`config.mk`:
```
export PLATFORM = asap7
export DESIGN_NAME = gray_sequence_source
export DESIGN_NICKNAME = d
export VERILOG_FILES = /design/src/rtl/gray_pkg.sv /design/src/rtl/gray_sequence_source_gray_step.sv /design/src/rtl/gray_sequence_source.sv
export SDC_FILE = /design/constraint.sdc
export NUM_CORES = 1
export LEC_CHECK = 0
export ABC_AREA = 1
export CORE_MARGIN = 0.5
export CORE_UTILIZATION = 61
export CORNER = TC
export CTS_BUF_LIST = BUFx4_ASAP7_75t_R
export DETAILED_ROUTE_END_ITERATION = 6
export DONT_BUFFER_PORTS = 1
export HOLD_SLACK_MARGIN = 2.0
export PLACE_DENSITY = 0.89
export SETUP_SLACK_MARGIN = 10.0
export SYNTH_ARGS = -nofsm -noshare
export SYNTH_HDL_FRONTEND = slang
export SYNTH_HIERARCHICAL = 1
export SYNTH_MINIMUM_KEEP_SIZE = 0
export SYNTH_SLANG_ARGS = --single-unit
export TNS_END_PERCENT = 1
```
`constraint.sdc`:
```
# times in ps, capacitances in fF
create_clock -name clk -period 470 [get_ports clk]
set_clock_uncertainty 15 [all_clocks]
set_input_delay 0 -clock clk [delete_from_list [all_inputs] [get_ports clk]]
set_output_delay 0 -clock clk [all_outputs]
set_load 2 [all_outputs]
```
`src/rtl/gray_pkg.sv`:
```
// ---------------------------------------------------------------------------
// gray_pkg
// Shared types and helpers for the Gray-code sequence source.
//   state_t  : stream FSM states (IDLE, RUN, DRAIN)
//   GRAY_W   : default code width
//   FUNC_W   : working width of the conversion helpers; callers zero-extend
//              their operand into it and size-cast the result back down
//   bin2gray : binary -> reflected Gray
//   gray2bin : reflected Gray -> binary (prefix XOR from the MSB down)
// ---------------------------------------------------------------------------
package gray_pkg;

    localparam int GRAY_W = 4;
    localparam int FUNC_W = 32;

    typedef enum logic [1:0] {
        IDLE  = 2'd0,
        RUN   = 2'd1,
        DRAIN = 2'd2
    } state_t;

    function automatic logic [FUNC_W-1:0] bin2gray(input logic [FUNC_W-1:0] b);
        return b ^ (b >> 1);
    endfunction

    // Zero-extended upper bits contribute nothing to the running XOR,
    // so a narrow code converts correctly inside the wide helper.
    function automatic logic [FUNC_W-1:0] gray2bin(input logic [FUNC_W-1:0] g);
        logic [FUNC_W-1:0] b;
        b = '0;
        b[FUNC_W-1] = g[FUNC_W-1];
        for (int i = FUNC_W - 2; i >= 0; i--) begin
            b[i] = b[i+1] ^ g[i];
        end
        return b;
    endfunction

endpackage

```
`src/rtl/gray_sequence_source_gray_step.sv`:
```
// ---------------------------------------------------------------------------
// gray_step
// Combinational next-code generator: advances a binary count by one in the
// requested direction (modulo 2**WIDTH) and returns the Gray encoding of
// the advanced count.
//   count      in   WIDTH  current binary count
//   dir        in   1      0 = up, 1 = down
//   next_count out  WIDTH  count +/- 1
//   next_gray  out  WIDTH  bin2gray(next_count)
// ---------------------------------------------------------------------------
module gray_step
    import gray_pkg::*;
#(
    parameter int WIDTH = GRAY_W
) (
    input  logic [WIDTH-1:0] count,
    input  logic             dir,
    output logic [WIDTH-1:0] next_count,
    output logic [WIDTH-1:0] next_gray
);

    localparam logic [WIDTH-1:0] ONE = {{(WIDTH-1){1'b0}}, 1'b1};

    // Step the count and encode the result; wrap-around is the natural modulo.
    always_comb begin
        if (dir) begin
            next_count = count - ONE;
        end else begin
            next_count = count + ONE;
        end
        next_gray = WIDTH'(bin2gray(FUNC_W'(next_count)));
    end

endmodule

```
`src/rtl/gray_sequence_source.sv`:
```
// ---------------------------------------------------------------------------
// gray_sequence_source
// Registered Gray-code stream generator with a valid/ready output.
// Keeps a binary count internally and presents its Gray code; supports
// up/down counting, a Gray-encoded preload and a one-shot full-cycle mode.
//   clk        in   1      rising-edge clock
//   rst_n      in   1      asynchronous active-low reset
//   start      in   1      begin streaming (IDLE only)
//   stop       in   1      finish after the current code is accepted
//   dir        in   1      0 = up, 1 = down, sampled per transfer
//   oneshot    in   1      stop after 2**WIDTH transfers (sampled with start)
//   load       in   1      preload request (IDLE only)
//   load_gray  in   WIDTH  preload value, Gray-encoded
//   gray_out   out  WIDTH  current Gray code
//   gray_valid out  1      gray_out is valid
//   gray_ready in   1      consumer accepts gray_out
//   wrap       out  1      pulse after a max->0 / 0->max transfer
//   busy       out  1      high in RUN and DRAIN
// ---------------------------------------------------------------------------
module gray_sequence_source
    import gray_pkg::*;
#(
    parameter int WIDTH = GRAY_W
) (
    input  logic             clk,
    input  logic             rst_n,
    input  logic             start,
    input  logic             stop,
    input  logic             dir,
    input  logic             oneshot,
    input  logic             load,
    input  logic [WIDTH-1:0] load_gray,
    output logic [WIDTH-1:0] gray_out,
    output logic             gray_valid,
    input  logic             gray_ready,
    output logic             wrap,
    output logic             busy
);

    localparam logic [WIDTH-1:0] MAX_COUNT  = {WIDTH{1'b1}};
    localparam logic [WIDTH-1:0] ZERO_COUNT = {WIDTH{1'b0}};
    localparam logic [WIDTH-1:0] TALLY_ONE  = {{(WIDTH-1){1'b0}}, 1'b1};

    state_t           state_r;
    state_t           state_next_s;
    logic [WIDTH-1:0] count_r;
    logic [WIDTH-1:0] gray_r;
    logic             valid_r;
    logic             wrap_r;
    logic             busy_r;
    logic             stop_pend_r;
    logic             oneshot_r;
    logic [WIDTH-1:0] tally_r;
    logic             xfer_s;
    logic             finish_s;
    logic [WIDTH-1:0] next_count_s;
    logic [WIDTH-1:0] next_gray_s;

    gray_step #(.WIDTH(WIDTH)) u_step (
        .count      (count_r),
        .dir        (dir),
        .next_count (next_count_s),
        .next_gray  (next_gray_s)
    );

    // Transfer detection and next-state selection.
    // tally_r holds the number of codes already accepted in this run, so the
    // 2**WIDTH-th transfer is the one that happens while it reads all ones.
    always_comb begin
        state_next_s = state_r;
        xfer_s       = valid_r & gray_ready;
        finish_s     = xfer_s & (stop_pend_r | stop | (oneshot_r & (tally_r == MAX_COUNT)));
        case (state_r)
            IDLE: begin
                if (start) begin
                    state_next_s = RUN;
                end else begin
                    state_next_s = IDLE;
                end
            end
            RUN: begin
                if (finish_s) begin
                    state_next_s = DRAIN;
                end else begin
                    state_next_s = RUN;
                end
            end
            DRAIN: begin
                state_next_s = IDLE;
            end
            default: begin
                state_next_s = IDLE;
            end
        endcase
    end

    // State, count, code and flag registers. valid/busy are registered from
    // the next state so they line up with the state they describe.
    always_ff @(posedge clk or negedge rst_n) begin
        if (!rst_n) begin
            state_r     <= IDLE;
            count_r     <= ZERO_COUNT;
            gray_r      <= ZERO_COUNT;
            valid_r     <= 1'b0;
            wrap_r      <= 1'b0;
            busy_r      <= 1'b0;
            stop_pend_r <= 1'b0;
            oneshot_r   <= 1'b0;
            tally_r     <= ZERO_COUNT;
        end else begin
            state_r <= state_next_s;
            valid_r <= (state_next_s == RUN);
            busy_r  <= (state_next_s != IDLE);
            case (state_r)
                IDLE: begin
                    wrap_r <= 1'b0;
                    // load is applied before start, so a same-cycle start streams load_gray first
                    if (load) begin
                        count_r <= WIDTH'(gray2bin(FUNC_W'(load_gray)));
                        gray_r  <= load_gray;
                    end
                    if (start) begin
                        tally_r     <= ZERO_COUNT;
                        oneshot_r   <= oneshot;
                        stop_pend_r <= 1'b0;
                    end
                end
                RUN: begin
                    if (xfer_s) begin
                        count_r     <= next_count_s;
                        gray_r      <= next_gray_s;
                        tally_r     <= tally_r + TALLY_ONE;
                        wrap_r      <= (!dir && (count_r == MAX_COUNT)) ||
                                       (dir && (count_r == ZERO_COUNT));
                        stop_pend_r <= (stop_pend_r | stop) & ~finish_s;
                    end else begin
                        wrap_r      <= 1'b0;
                        stop_pend_r <= stop_pend_r | stop;
                    end
                end
                DRAIN: begin
                    wrap_r      <= 1'b0;
                    stop_pend_r <= 1'b0;
                end
                default: begin
                    wrap_r      <= 1'b0;
                    stop_pend_r <= 1'b0;
                end
            endcase
        end
    end

    assign gray_out   = gray_r;
    assign gray_valid = valid_r;
    assign wrap       = wrap_r;
    assign busy       = busy_r;

endmodule

```
=== Word level (Yosys, flattened, before mapping) ===
Index checks and enable logic that the tools add are counted.

* Register bits after elaboration: 19
* Logic and storage cells: 59

* Add/sub/neg operators: 3
* Equality and inequality tests: 7
* Muxes and demuxes: 18
* Bitwise operators: 11
* Reduce and logical (&&, ||, !) cells: 11

{| class="wikitable"
|+ Operators with widths
! kind !! number
|-
| 4-bit 2-to-1 mux || 7
|-
| 4-bit one-hot mux with 2 select lines || 3
|-
| 4-bit by 1-bit adder with 4-bit output (second input constant) || 2
|-
| 4-bit == test (second input constant) || 2
|-
| 2-bit inequality test (second input constant) || 3
|-
| 3-bit AND reduction || 2
|-
| 1-bit 2-to-1 mux || 5
|-
| 1-bit bitwise AND || 4
|-
| 2-bit by 1-bit == test with 1-bit output (second input constant) || 2
|-
| 4-bit zero test || 1
|-
| 2-bit one-hot mux with 2 select lines || 1
|-
| 2-bit nonzero test || 2
|-
| 4-bit by 1-bit subtractor with 4-bit output (second input constant) || 1
|-
| 4-bit by 3-bit XOR with 4-bit output || 1
|-
| 1-bit XOR || 3
|-
| 1-bit logical AND || 2
|-
| 2-bit zero test || 1
|-
| 2-bit 2-to-1 mux || 1
|-
| 1-bit OR || 2
|-
| 1-bit one-hot mux with 2 select lines || 1
|-
| 2-bit AND reduction || 1
|-
| 1-bit zero test || 1
|-
| 1-bit logical OR || 1
|-
| 1-bit NOT || 1
|}

=== Longest topological paths before layout ===
Gate-level depths: netlist of the first run.

* Depth in word-level cells: 8
* Depth in mapped cells: 10

=== Modules after synthesis ===
Netlist of the first run, hierarchy kept.

{| class="wikitable"
|+ By module, submodules not included
! module !! instances !! cells each !! area each (µm²)
|-
| gray_sequence_source || 1 || 120 || 15.717
|-
| gray_step || 1 || 25 || 2.770
|}

=== Least setup slack after synthesis of the first run ===
Ideal clock, no wire load.

* Path type: register to register
* From: register count_r[0]
* To: register gray_r[2] (netlist: gray_out[2])
* Setup time: 18.7 ps
* Arrival: 274.4 ps
* Setup slack: 161.9 ps
* Stages on the path, launching flop included: 11
* Path buffers: 0
* Clock period less this slack: 308.1 ps
* Cells stage by stage: DFFASRHQNx1 INVx1 INVx1 FAx1 XOR2x2 INVx2 OAI21x1 NAND2x2 AND3x1 AO21x1 AO21x2

* Longest elaborated chain between the ends: 5
* Elaborated cells on any way between the ends: 6
* Those cells by class: add/sub (2); mux (3); bitwise (1)

{| class="wikitable"
|+ RTL lines
! element !! RTL line !! source
|-
| start: declaration || gray_sequence_source.sv:46 || <nowiki>logic [WIDTH-1:0] count_r;</nowiki>
|-
| start signal: assignment || gray_sequence_source.sv:119 || <nowiki>count_r <= WIDTH'(gray2bin(FUNC_W'(load_gray)));</nowiki>
|-
| start signal: assignment || gray_sequence_source.sv:130 || <nowiki>count_r <= next_count_s;</nowiki>
|-
| 4-bit by 1-bit adder with 4-bit output or 4-bit by 1-bit subtractor with 4-bit output (tied branches) || gray_sequence_source_gray_step.sv:29, gray_sequence_source_gray_step.sv:27 ||
|-
| 4-bit 2-to-1 mux (*) || gray_sequence_source_gray_step.sv:26 || <nowiki>if (dir) begin</nowiki>
|-
| named net next_count_s[2] || gray_sequence_source.sv:56 || <nowiki>logic [WIDTH-1:0] next_count_s;</nowiki>
|-
| 4-bit by 3-bit XOR with 4-bit output (*) || gray_pkg.sv:23 || <nowiki>return b ^ (b >> 1);</nowiki>
|-
| named net next_gray_s[2] || gray_sequence_source.sv:57 || <nowiki>logic [WIDTH-1:0] next_gray_s;</nowiki>
|-
| 4-bit 2-to-1 mux (*) || gray_sequence_source.sv:129 || <nowiki>if (xfer_s) begin</nowiki>
|-
| 4-bit one-hot mux with 2 select lines (*) || gray_sequence_source.sv:114 || <nowiki>case (state_r)</nowiki>
|-
| end signal: assignment || gray_sequence_source.sv:120 || <nowiki>gray_r <= load_gray;</nowiki>
|-
| end signal: assignment || gray_sequence_source.sv:131 || <nowiki>gray_r <= next_gray_s;</nowiki>
|-
| end: declaration || gray_sequence_source.sv:47 || <nowiki>logic [WIDTH-1:0] gray_r;</nowiki>
|}

Mark *: on every way through the listed nets, which the timed path passes. The rest lies on a longest branch. The select of a mux whose other input is x is not followed.
A chain may end at the register's enable or synchronous reset.

=== Final worst setup path of the first run ===
Same ends and word-level chain as after synthesis.

==> results of run 1 <==
critical path, delay by kind of cell, from the launching register on:
family                     cells  cell delay, ps
xor gates and xnor gates       1              40
AOI/OAI and AO/OA              3              51
buffers and inverters          5             106
and+or+nand+nor                2              37
adders and majority gates      1              32
DFF                            1              68
Yosys cell counts, types with 3 or more instances:
| cell | count |
|---|---|
| AO21x1 | 10 |
| XOR2x2 | 5 |
| NAND2x1 | 12 |
| INVx1 | 26 |
| AND2x2 | 7 |
| OA21x2 | 5 |
| NAND2x2 | 3 |
| AND3x1 | 3 |
| DFFASRHQNx1 | 18 |
| AOI21x1 | 9 |
| NOR2x1 | 18 |
| OAI21x1 | 9 |
final cells by class:
type                       instances  area share
tie                               18      0.0335
tap                               40      0.0497
timing repair buffer              44       0.137
inverter                          30      0.0596
sequential                        18       0.291
clock buffer                       3      0.0130
multi-input combinational         93       0.417
timing repair:
action | CTS | global route
hold buffers | 44 | 0
hold endpoints to repair | 36 | 0
setup buffers | 0 | 0
per-stage QoR:
step / hold WS [ps] / setup WS [ps] / area, sq um / utilization / std cells
4_1_cts: 2.47 / 115 / 23.5 / 0.798 / 246
3_3_place_gp: -36.0 / 157 / 20.0 / 0.678 / 199
3_5_place_dp: -36.0 / 149 / 20.0 / 0.678 / 199
6_report: 4.36 / 106 / 23.5 / 0.798 / 246
5_1_grt: 5.68 / 98.2 / 23.5 / 0.798 / 246
2_1_floorplan: -36.2 / 162 / 19.2 / - / 162
state kept, by name, indices dropped and copies added, names as in the netlist:
register,cells
oneshot_r,1
tally_r,4
state_r,2
count_r,4
busy,1
stop_pend_r,1
wrap,1
gray_out,4
kinds of logic (layout without fill, tap and decap cells):
logic type	Yosys count	in the layout	share of synthesized area
adder cells (fa/ha/maj)	1	1	0.0110
other	1	18	0.00237
AO/OA/AOI/OAI	36	36	0.206
buffers and inverters	33	77	0.0986
XOR/XNOR	7	7	0.0623
AND/OR/NAND/NOR	49	49	0.251
flip-flops	18	18	0.369
worst min path at each step:
stage	end	from	slack, ps
after floorplan	busy	rst_n	-36
after global placement	oneshot_r	rst_n	-36
after detailed placement	stop_pend_r	rst_n	-36
after CTS	stop_pend_r	gray_ready	2
after global routing	tally_r[1]	start	6
final	tally_r[1]	start	4
routing by layer:
metal | track usage | wire length [um] | vias to the layer above
M5 | 0.0360 | 9 | 0
M6 | 0 | 0 | 0
M2 | 0.261 | 128 | 818
M7 | 0 | 0 | -
M4 | 0.0120 | 28 | 13
M3 | 0.303 | 229 | 93
M1 | - | - | 550
power breakdown:
part	switching, mW	internal [mW]
clock	0.0143	0.0117
sequential	0.0180	0.0702
combinational	0.120	0.0923
==> impl_metrics.json, run 1 <==
{
  "outcome": "finished, final reports clean",
  "grt-ovfl-total": 0,
  "ios": 19,
  "finalCritPeriodShare": 0.775,
  "rrSetupSlack_ps": 106,
  "dp_hpwl_um": 226,
  "yosys-top-cells-area": "DFFASRHQNx1 (37%), NOR2x1 (8.5%), INVx1 (6.2%)",
  "synth_area_sq_um": 18.5,
  "setup_viol": 0,
  "rsz0062_at_grt": "false",
  "final_common_cell": "BUFx2",
  "via_count": 1474,
  "layout_min_cycle_time_ps": 364,
  "max_stage_delay_ps": 68,
  "drt_iter0_drc": 15,
  "syn_inst": 145,
  "h-tree-depth": 1,
  "root_buffer": "BUFx4",
  "yosysTopAreaCell": "DFFASRHQNx1",
  "io_buffers": 0,
  "die_w_um": 6.51,
  "worstSetupPathType": "reg -> reg",
  "r2r_cells": 12,
  "drv_slew": 0,
  "irDropWorstVdd_v": 0.00816,
  "r2r_start": "count_r[0]",
  "layout_common_cells": "BUFx2 (44), INVx1 (26), NOR2x1 (18), DFFASRHQNx1 (18), TIEHIx1 (18)",
  "p_per_area_mw_per_mm2": 13900,
  "min_path_cells": 5,
  "path_cells": "INVx1, INVx1, FAx1, XOR2x2, INVx2, OAI21x1, NAND2x2, AND3x1, AO21x1, BUFx2, AO21x2, BUFx2",
  "async_flop_share": 1.00,
  "max_clock_freq_mhz": 2750,
  "hold_path.class": "in -> reg",
  "syn_to_final_growth_pct": 27.1,
  "finalPower_mw": 0.326,
  "cts_tree": "done",
  "core_sq_um": 29.5,
  "antenna_cells": 0,
  "max_slew.worst_pin.slew_ps": 79.9,
  "slew_headroom": 0.750,
  "drive_above_1_share": 0.359,
  "crit_path_start_kind": "register",
  "cts.sinks": 18,
  "setup_tns_ps": 0,
  "grtUsageTotal": 0.127,
  "drc": 0,
  "register_area_sq_um": 6.82,
  "critical_path.startpoint": "count_r[0]",
  "yosysTopAreaCellShare": 0.369,
  "ys_types": 27,
  "first_global_vias": 1449,
  "r2r_end": "gray_out[2]",
  "hold_viol": 0,
  "grt_pass1_wl_um": 662,
  "rows": 20,
  "clkLatencyLatePin_ps": 51,
  "power_leakage_nw": 14.9,
  "wl_per_cell_um": 1.61,
  "gp_congestion": 0.497,
  "ys_warn_count": 33,
  "drv_cap": 0,
  "yosysSeqAreaShare": 0.369,
  "cp-end-kind": "register",
  "crit_path_end": "gray_out[2]",
  "cts_resized": 0,
  "crit_slowest_cell": "DFFASRHQNx1",
  "die_area_sq_um": 42.3,
  "timing.critical_path.fanout_max": 4,
  "clk_pin_slew_ps": 21,
  "ys_ff_latch": 18,
  "routed_wl_um": 396,
  "via_per_inst": 5.99,
  "initial_core_util": 0.628,
  "multi_input_comb_area_sq_um": 9.80,
  "syn_avg_cell_area_sq_um": 0.127,
  "first_pass_iters": 3,
  "grt_max_degree": 19,
  "ys.flop_type": "DFFASRHQNx1",
  "cp_data_required_time_ps": 492,
  "arrival_ps": 386,
  "cts_buffer_depth": 2,
  "ant_nets": 0,
  "fillCellCount": 140,
  "cts_made_buffers": 3,
  "dieHeight_um": 6.51,
  "num-nets-final": 221
}
Power figures use the tool's default switching activity.
==> inputs of run 2 (changes only) <==
clock period = 380 ps   (was 470 ps; I/O delays follow)
==> impl_metrics.json, run 2 (synthesis results as in run 1) <==
{
  "gp_congestion": 0.497,
  "routed_wl_um": 351,
  "p_per_area_mw_per_mm2": 17000,
  "ios": 19,
  "cp_data_required_time_ps": 402,
  "r2r_cells": 12,
  "hold_path.class": "in -> reg",
  "cts_made_buffers": 3,
  "slew_headroom": 0.752,
  "rsz0062_at_grt": "false",
  "path_cells": "INVx2, INVx1, FAx1, XOR2x2, INVx2, OAI21x1, NAND2x2, AND3x1, AO21x1, BUFx2, AO21x2, BUFx2",
  "finalPower_mw": 0.397,
  "cts.sinks": 18,
  "layout_min_cycle_time_ps": 355,
  "timing.critical_path.fanout_max": 4,
  "num-nets-final": 220,
  "clk_pin_slew_ps": 21,
  "root_buffer": "BUFx4",
  "grt_max_degree": 19,
  "drt_iter0_drc": 9,
  "final_util": 0.796,
  "max_clock_freq_mhz": 2820,
  "syn_to_final_growth_pct": 26.7,
  "die_w_um": 6.51,
  "drv_slew": 0,
  "worst-path-stages": 12,
  "via_count": 1433,
  "crit_path_start_kind": "register",
  "postCtsSetupRepairBufs": 0,
  "clkLatencyLatePin_ps": 51,
  "h-tree-depth": 1,
  "io_buffers": 0,
  "core_sq_um": 29.5,
  "outcome": "finished, final reports clean",
  "finalCritPeriodShare": 0.934,
  "r2r_start": "count_r[0]",
  "rrSetupSlack_ps": 25,
  "cts_tree": "done",
  "multi_input_comb_area_sq_um": 9.80,
  "critical-path-top-delay-family": "buffers and inverters",
  "register_area_sq_um": 6.82,
  "dp_hpwl_um": 224,
  "drc": 0,
  "drv_cap": 0,
  "final_common_cell": "BUFx2",
  "initial_core_util": 0.628,
  "first_pass_iters": 2,
  "hold_viol": 0,
  "via_per_inst": 5.85,
  "max_slew.worst_pin.slew_ps": 79.3,
  "arrival_ps": 377,
  "fin_cells": 245,
  "ant_nets": 0,
  "antenna_cells": 0,
  "cp-end-kind": "register",
  "die_area_sq_um": 42.3,
  "path_buf_inv": 5,
  "post-place-cells": 199,
  "setup_viol": 0,
  "cts_buffer_depth": 2,
  "drive_above_1_share": 0.361,
  "grtUsageTotal": 0.115,
  "setup_tns_ps": 0,
  "critical_path.startpoint": "count_r[0]",
  "crit_slowest_cell": "DFFASRHQNx1",
  "holdWs_ps": 4.19,
  "first_global_vias": 1415,
  "grt_pass1_wl_um": 604,
  "worstSetupPathType": "reg -> reg",
  "irDropWorstVdd_v": 0.0101,
  "layout_common_cells": "BUFx2 (43), INVx1 (25), NOR2x1 (18), DFFASRHQNx1 (18), TIEHIx1 (18)",
  "wl_per_cell_um": 1.43,
  "rows": 20,
  "max_stage_delay_ps": 72,
  "r2r_end": "gray_out[2]",
  "dieHeight_um": 6.51,
  "power_leakage_nw": 14.9,
  "fillCellCount": 125,
  "crit_path_end": "gray_out[2]",
  "grt-ovfl-total": 0
}
## run 2: cell count changes in the layout (fill, tap and decap cells not counted), sizes merged
cell | before | now
BUF | 47 | 46
## run 2: layout make-up
cell class,count,area share
clock buffers,3,0.0131
inverters,30,0.0604
multi-input cells,93,0.418
flip-flops and latches,18,0.291
well taps,40,0.0498
tie cells,18,0.0336
repair buffers,43,0.134
## run 2: timing repair
item | 4_1_cts | 5_1_grt
endpoints found under the hold margin | 36 | 0
hold buffers | 43 | 0
setup endpoints to repair | 0 | 1
resized for setup | 0 | 1
## run 2: worst min-delay path: cells and delay by family
kind	cells	cell delay, ps
AO/OA/AOI/OAI	2	37
buffers and inverters	2	31
AND/OR/NAND/NOR	1	18
## run 2: how the worst min path moves through the flow
stage                          start     endpoint  depth (start not counted)
after global placement         rst_n    oneshot_r                          0
after floorplan                rst_n         busy                          0
final                          start   tally_r[1]                          5
after detailed placement       rst_n  stop_pend_r                          0
after global routing           start   tally_r[1]                          5
after CTS                 gray_ready  stop_pend_r                          5
## run 2: metrics by stage
step	setup slack [ps]	cell area, sq um
finish	24.9	23.4
floorplan	71.9	19.2
global placement	67.2	20.0
detailed placement	60.7	20.0
CTS	25.0	23.4
global route	17.8	23.4
## run 2: power breakdown
group	internal [mW]	switching, mW	leakage [nW]
Sequential	0.0869	0.0227	3.02
Clock	0.0144	0.0178	0.358
Combinational	0.113	0.143	11.5
Total	0.214	0.184	14.9
## run 2: layer usage
layer	GRT usage	up-vias	wire (um)
M1	-	547	-
M2	0.236	765	112
M3	0.262	107	195
M4	0.0140	14	30
M5	0.0463	0	12
M6	0	0	0
M7	0	-	0
==> inputs of run 3 (changes only) <==
SYNTH_HIERARCHICAL = not set   (was 1)
SYNTH_MINIMUM_KEEP_SIZE = not set   (was 0)
==> impl_metrics.json, run 3 <==
{
  "outcome": "finished, final reports clean",
  "drive_above_1_share": 0.398,
  "synth_xor_area_frac": 0.0505,
  "grt_max_degree": 18,
  "ys_types": 29,
  "core_sq_um": 24.4,
  "r2r_start": "gray_valid",
  "h-tree-depth": 1,
  "synth-adder-area-share": 0.0128,
  "ant_nets": 0,
  "power_leakage_nw": 13.5,
  "drv_slew": 0,
  "hold_path.class": "in -> reg",
  "yosysTopAreaCell": "DFFASRHQNx1",
  "post-place-cells": 168,
  "cts_tree": "done",
  "syn_to_final_growth_pct": 32.8,
  "via_count": 1315,
  "root_buffer": "BUFx4",
  "ys_ff_latch": 17,
  "yosys-top-cells-area": "DFFASRHQNx1 (41%), NOR2x1 (6.6%), AO21x1 (6.1%)",
  "die_w_um": 6.10,
  "crit_path_start_kind": "register",
  "setup_viol": 0,
  "clkLatencyLatePin_ps": 51,
  "drc": 0,
  "synth_area_sq_um": 15.9,
  "grtUsageTotal": 0.130,
  "timing.critical_path.fanout_max": 8,
  "antenna_cells": 0,
  "wl_per_cell_um": 1.56,
  "die_area_sq_um": 37.3,
  "yosysTopAreaCellShare": 0.406,
  "num-nets-final": 195,
  "cts.sinks": 17,
  "critical-path-top-delay-family": "buffers and inverters",
  "max_stage_delay_ps": 82,
  "cp_data_required_time_ps": 400,
  "slew_headroom": 0.732,
  "clk_pin_slew_ps": 20,
  "arrival_ps": 330,
  "cts_made_buffers": 3,
  "rows": 18,
  "layout_min_cycle_time_ps": 309,
  "setup_slack_ps": 70.8,
  "finalInstanceArea_sq_um": 21.1,
  "first_pass_iters": 2,
  "fin_cells": 217,
  "syn_inst": 118,
  "final_common_cell": "BUFx2",
  "synthSimpleGateAreaFrac": 0.232,
  "synth_compound_area_frac": 0.219,
  "cp-end-kind": "register",
  "grt-ovfl-total": 0,
  "syn_avg_cell_area_sq_um": 0.135,
  "io_buffers": 0,
  "max_clock_freq_mhz": 3230,
  "layout_common_cells": "BUFx2 (45), INVx1 (17), DFFASRHQNx1 (17), TIEHIx1 (17), NOR2x1 (12)",
  "dieHeight_um": 6.10,
  "irDropWorstVdd_v": 0.00946,
  "first_global_vias": 1257,
  "gp_congestion": 0.480,
  "drv_cap": 0,
  "holdWs_ps": 4.92,
  "pre_cts_ws_ps": 114,
  "grt_pass1_wl_um": 579,
  "ys.flop_type": "DFFASRHQNx1",
  "cts_buffer_depth": 2,
  "crit_slowest_cell": "DFFASRHQNx1",
  "final_util": 0.865,
  "worstSetupPathType": "reg -> reg",
  "finalPower_mw": 0.369,
  "hold_viol": 0,
  "dp_hpwl_um": 191,
  "path_cells": "NAND2x1, INVx1, AOI21x1, AO21x1, BUFx2, AOI21x1, BUFx2, AOI21x1, BUFx2",
  "setup_tns_ps": 0,
  "routed_wl_um": 338,
  "ios": 19,
  "synth_comb_area_leader": "simple AND/OR/NAND/NOR gates",
  "synth_top_cells_by_count": "DFFASRHQNx1 (17), INVx1 (17), NOR2x1 (12)",
  "cts_resized": 0,
  "p_per_area_mw_per_mm2": 17500,
  "drt_iter0_drc": 11,
  "finalCritPeriodShare": 0.814,
  "async_flop_share": 1.00,
  "ys_warn_count": 1,
  "via_per_inst": 6.06,
  "yosysSeqAreaShare": 0.406,
  "critical_path.startpoint": "gray_valid",
  "place_area_sq_um": 17.4,
  "rsz0062_at_grt": "false",
  "initial_core_util": 0.651,
  "min_from": "load_gray[3]",
  "max_slew.worst_pin.slew_ps": 85.9,
  "path_buf_inv": 4
}
-- run 3: cells by family (layout without fill, tap and decap cells) --
group                      count (synthesis)  after routing
other                                      1             17
AOI/OAI and AO/OA                         32             32
DFF                                       17             17
adders and majority gates                  1              1
buffers and inverters                     23             70
and+or+nand+nor                           39             39
xor gates and xnor gates                   5              5
-- run 3: metal layers --
| metal | part of all wire | track usage | vias to the layer above | routed length [um] |
|---|---|---|---|---|
| M6 | 0 | 0 | 0 | 0 |
| M1 | - | - | 485 | - |
| M7 | 0 | 0 | - | 0 |
| M3 | 0.56 | 0.287 | 100 | 190 |
| M5 | 0.024 | 0.0354 | 0 | 8 |
| M4 | 0.11 | 0.0154 | 11 | 37 |
| M2 | 0.30 | 0.292 | 719 | 101 |
-- run 3: layout make-up --
cell class                      instances  area (sq um)
Multi-Input combinational cell         77          8.18
Sequential cell                        17          6.44
Fill cell                              84          3.30
Timing Repair Buffer                   45          3.28
Tap cell                               36          1.05
Inverter                               21          1.01
Tie cell                               17         0.744
Clock buffer                            4         0.408
-- run 3: final timing paths --
check | to | slack (ps) | cells past startpoint
hold reg to reg | tally_r[1] | 58 | 2
min in group asynchronous | wrap | 16 | 6
setup reg to reg | gray_out[1] | 71 | 9
hold / removal | count_r[2] | 5 | 5
setup / recovery | gray_out[1] | 71 | 9
max in group asynchronous | stop_pend_r | 309 | 6
-- run 3: worst register-to-register path, stage delays in order (launching register included) --
cell and delay, ps:
DFFASRHQNx1 82, NAND2x1 32, INVx1 19, AOI21x1 35
AO21x1 28, BUFx2 21, AOI21x1 9, BUFx2 25
AOI21x1 11, BUFx2 18
-- run 3: power breakdown --
group          switching [mW]  leakage (nW)  total [mW]  internal (mW)
combinational           0.117          10.2       0.223          0.106
clock                  0.0166         0.477      0.0355         0.0189
sequential             0.0266          2.87       0.111         0.0839
-- run 3: repair_timing --
item                      CTS  global route
hold endpoints to repair   34             0
setup buffers               0             0
hold buffers               45             0
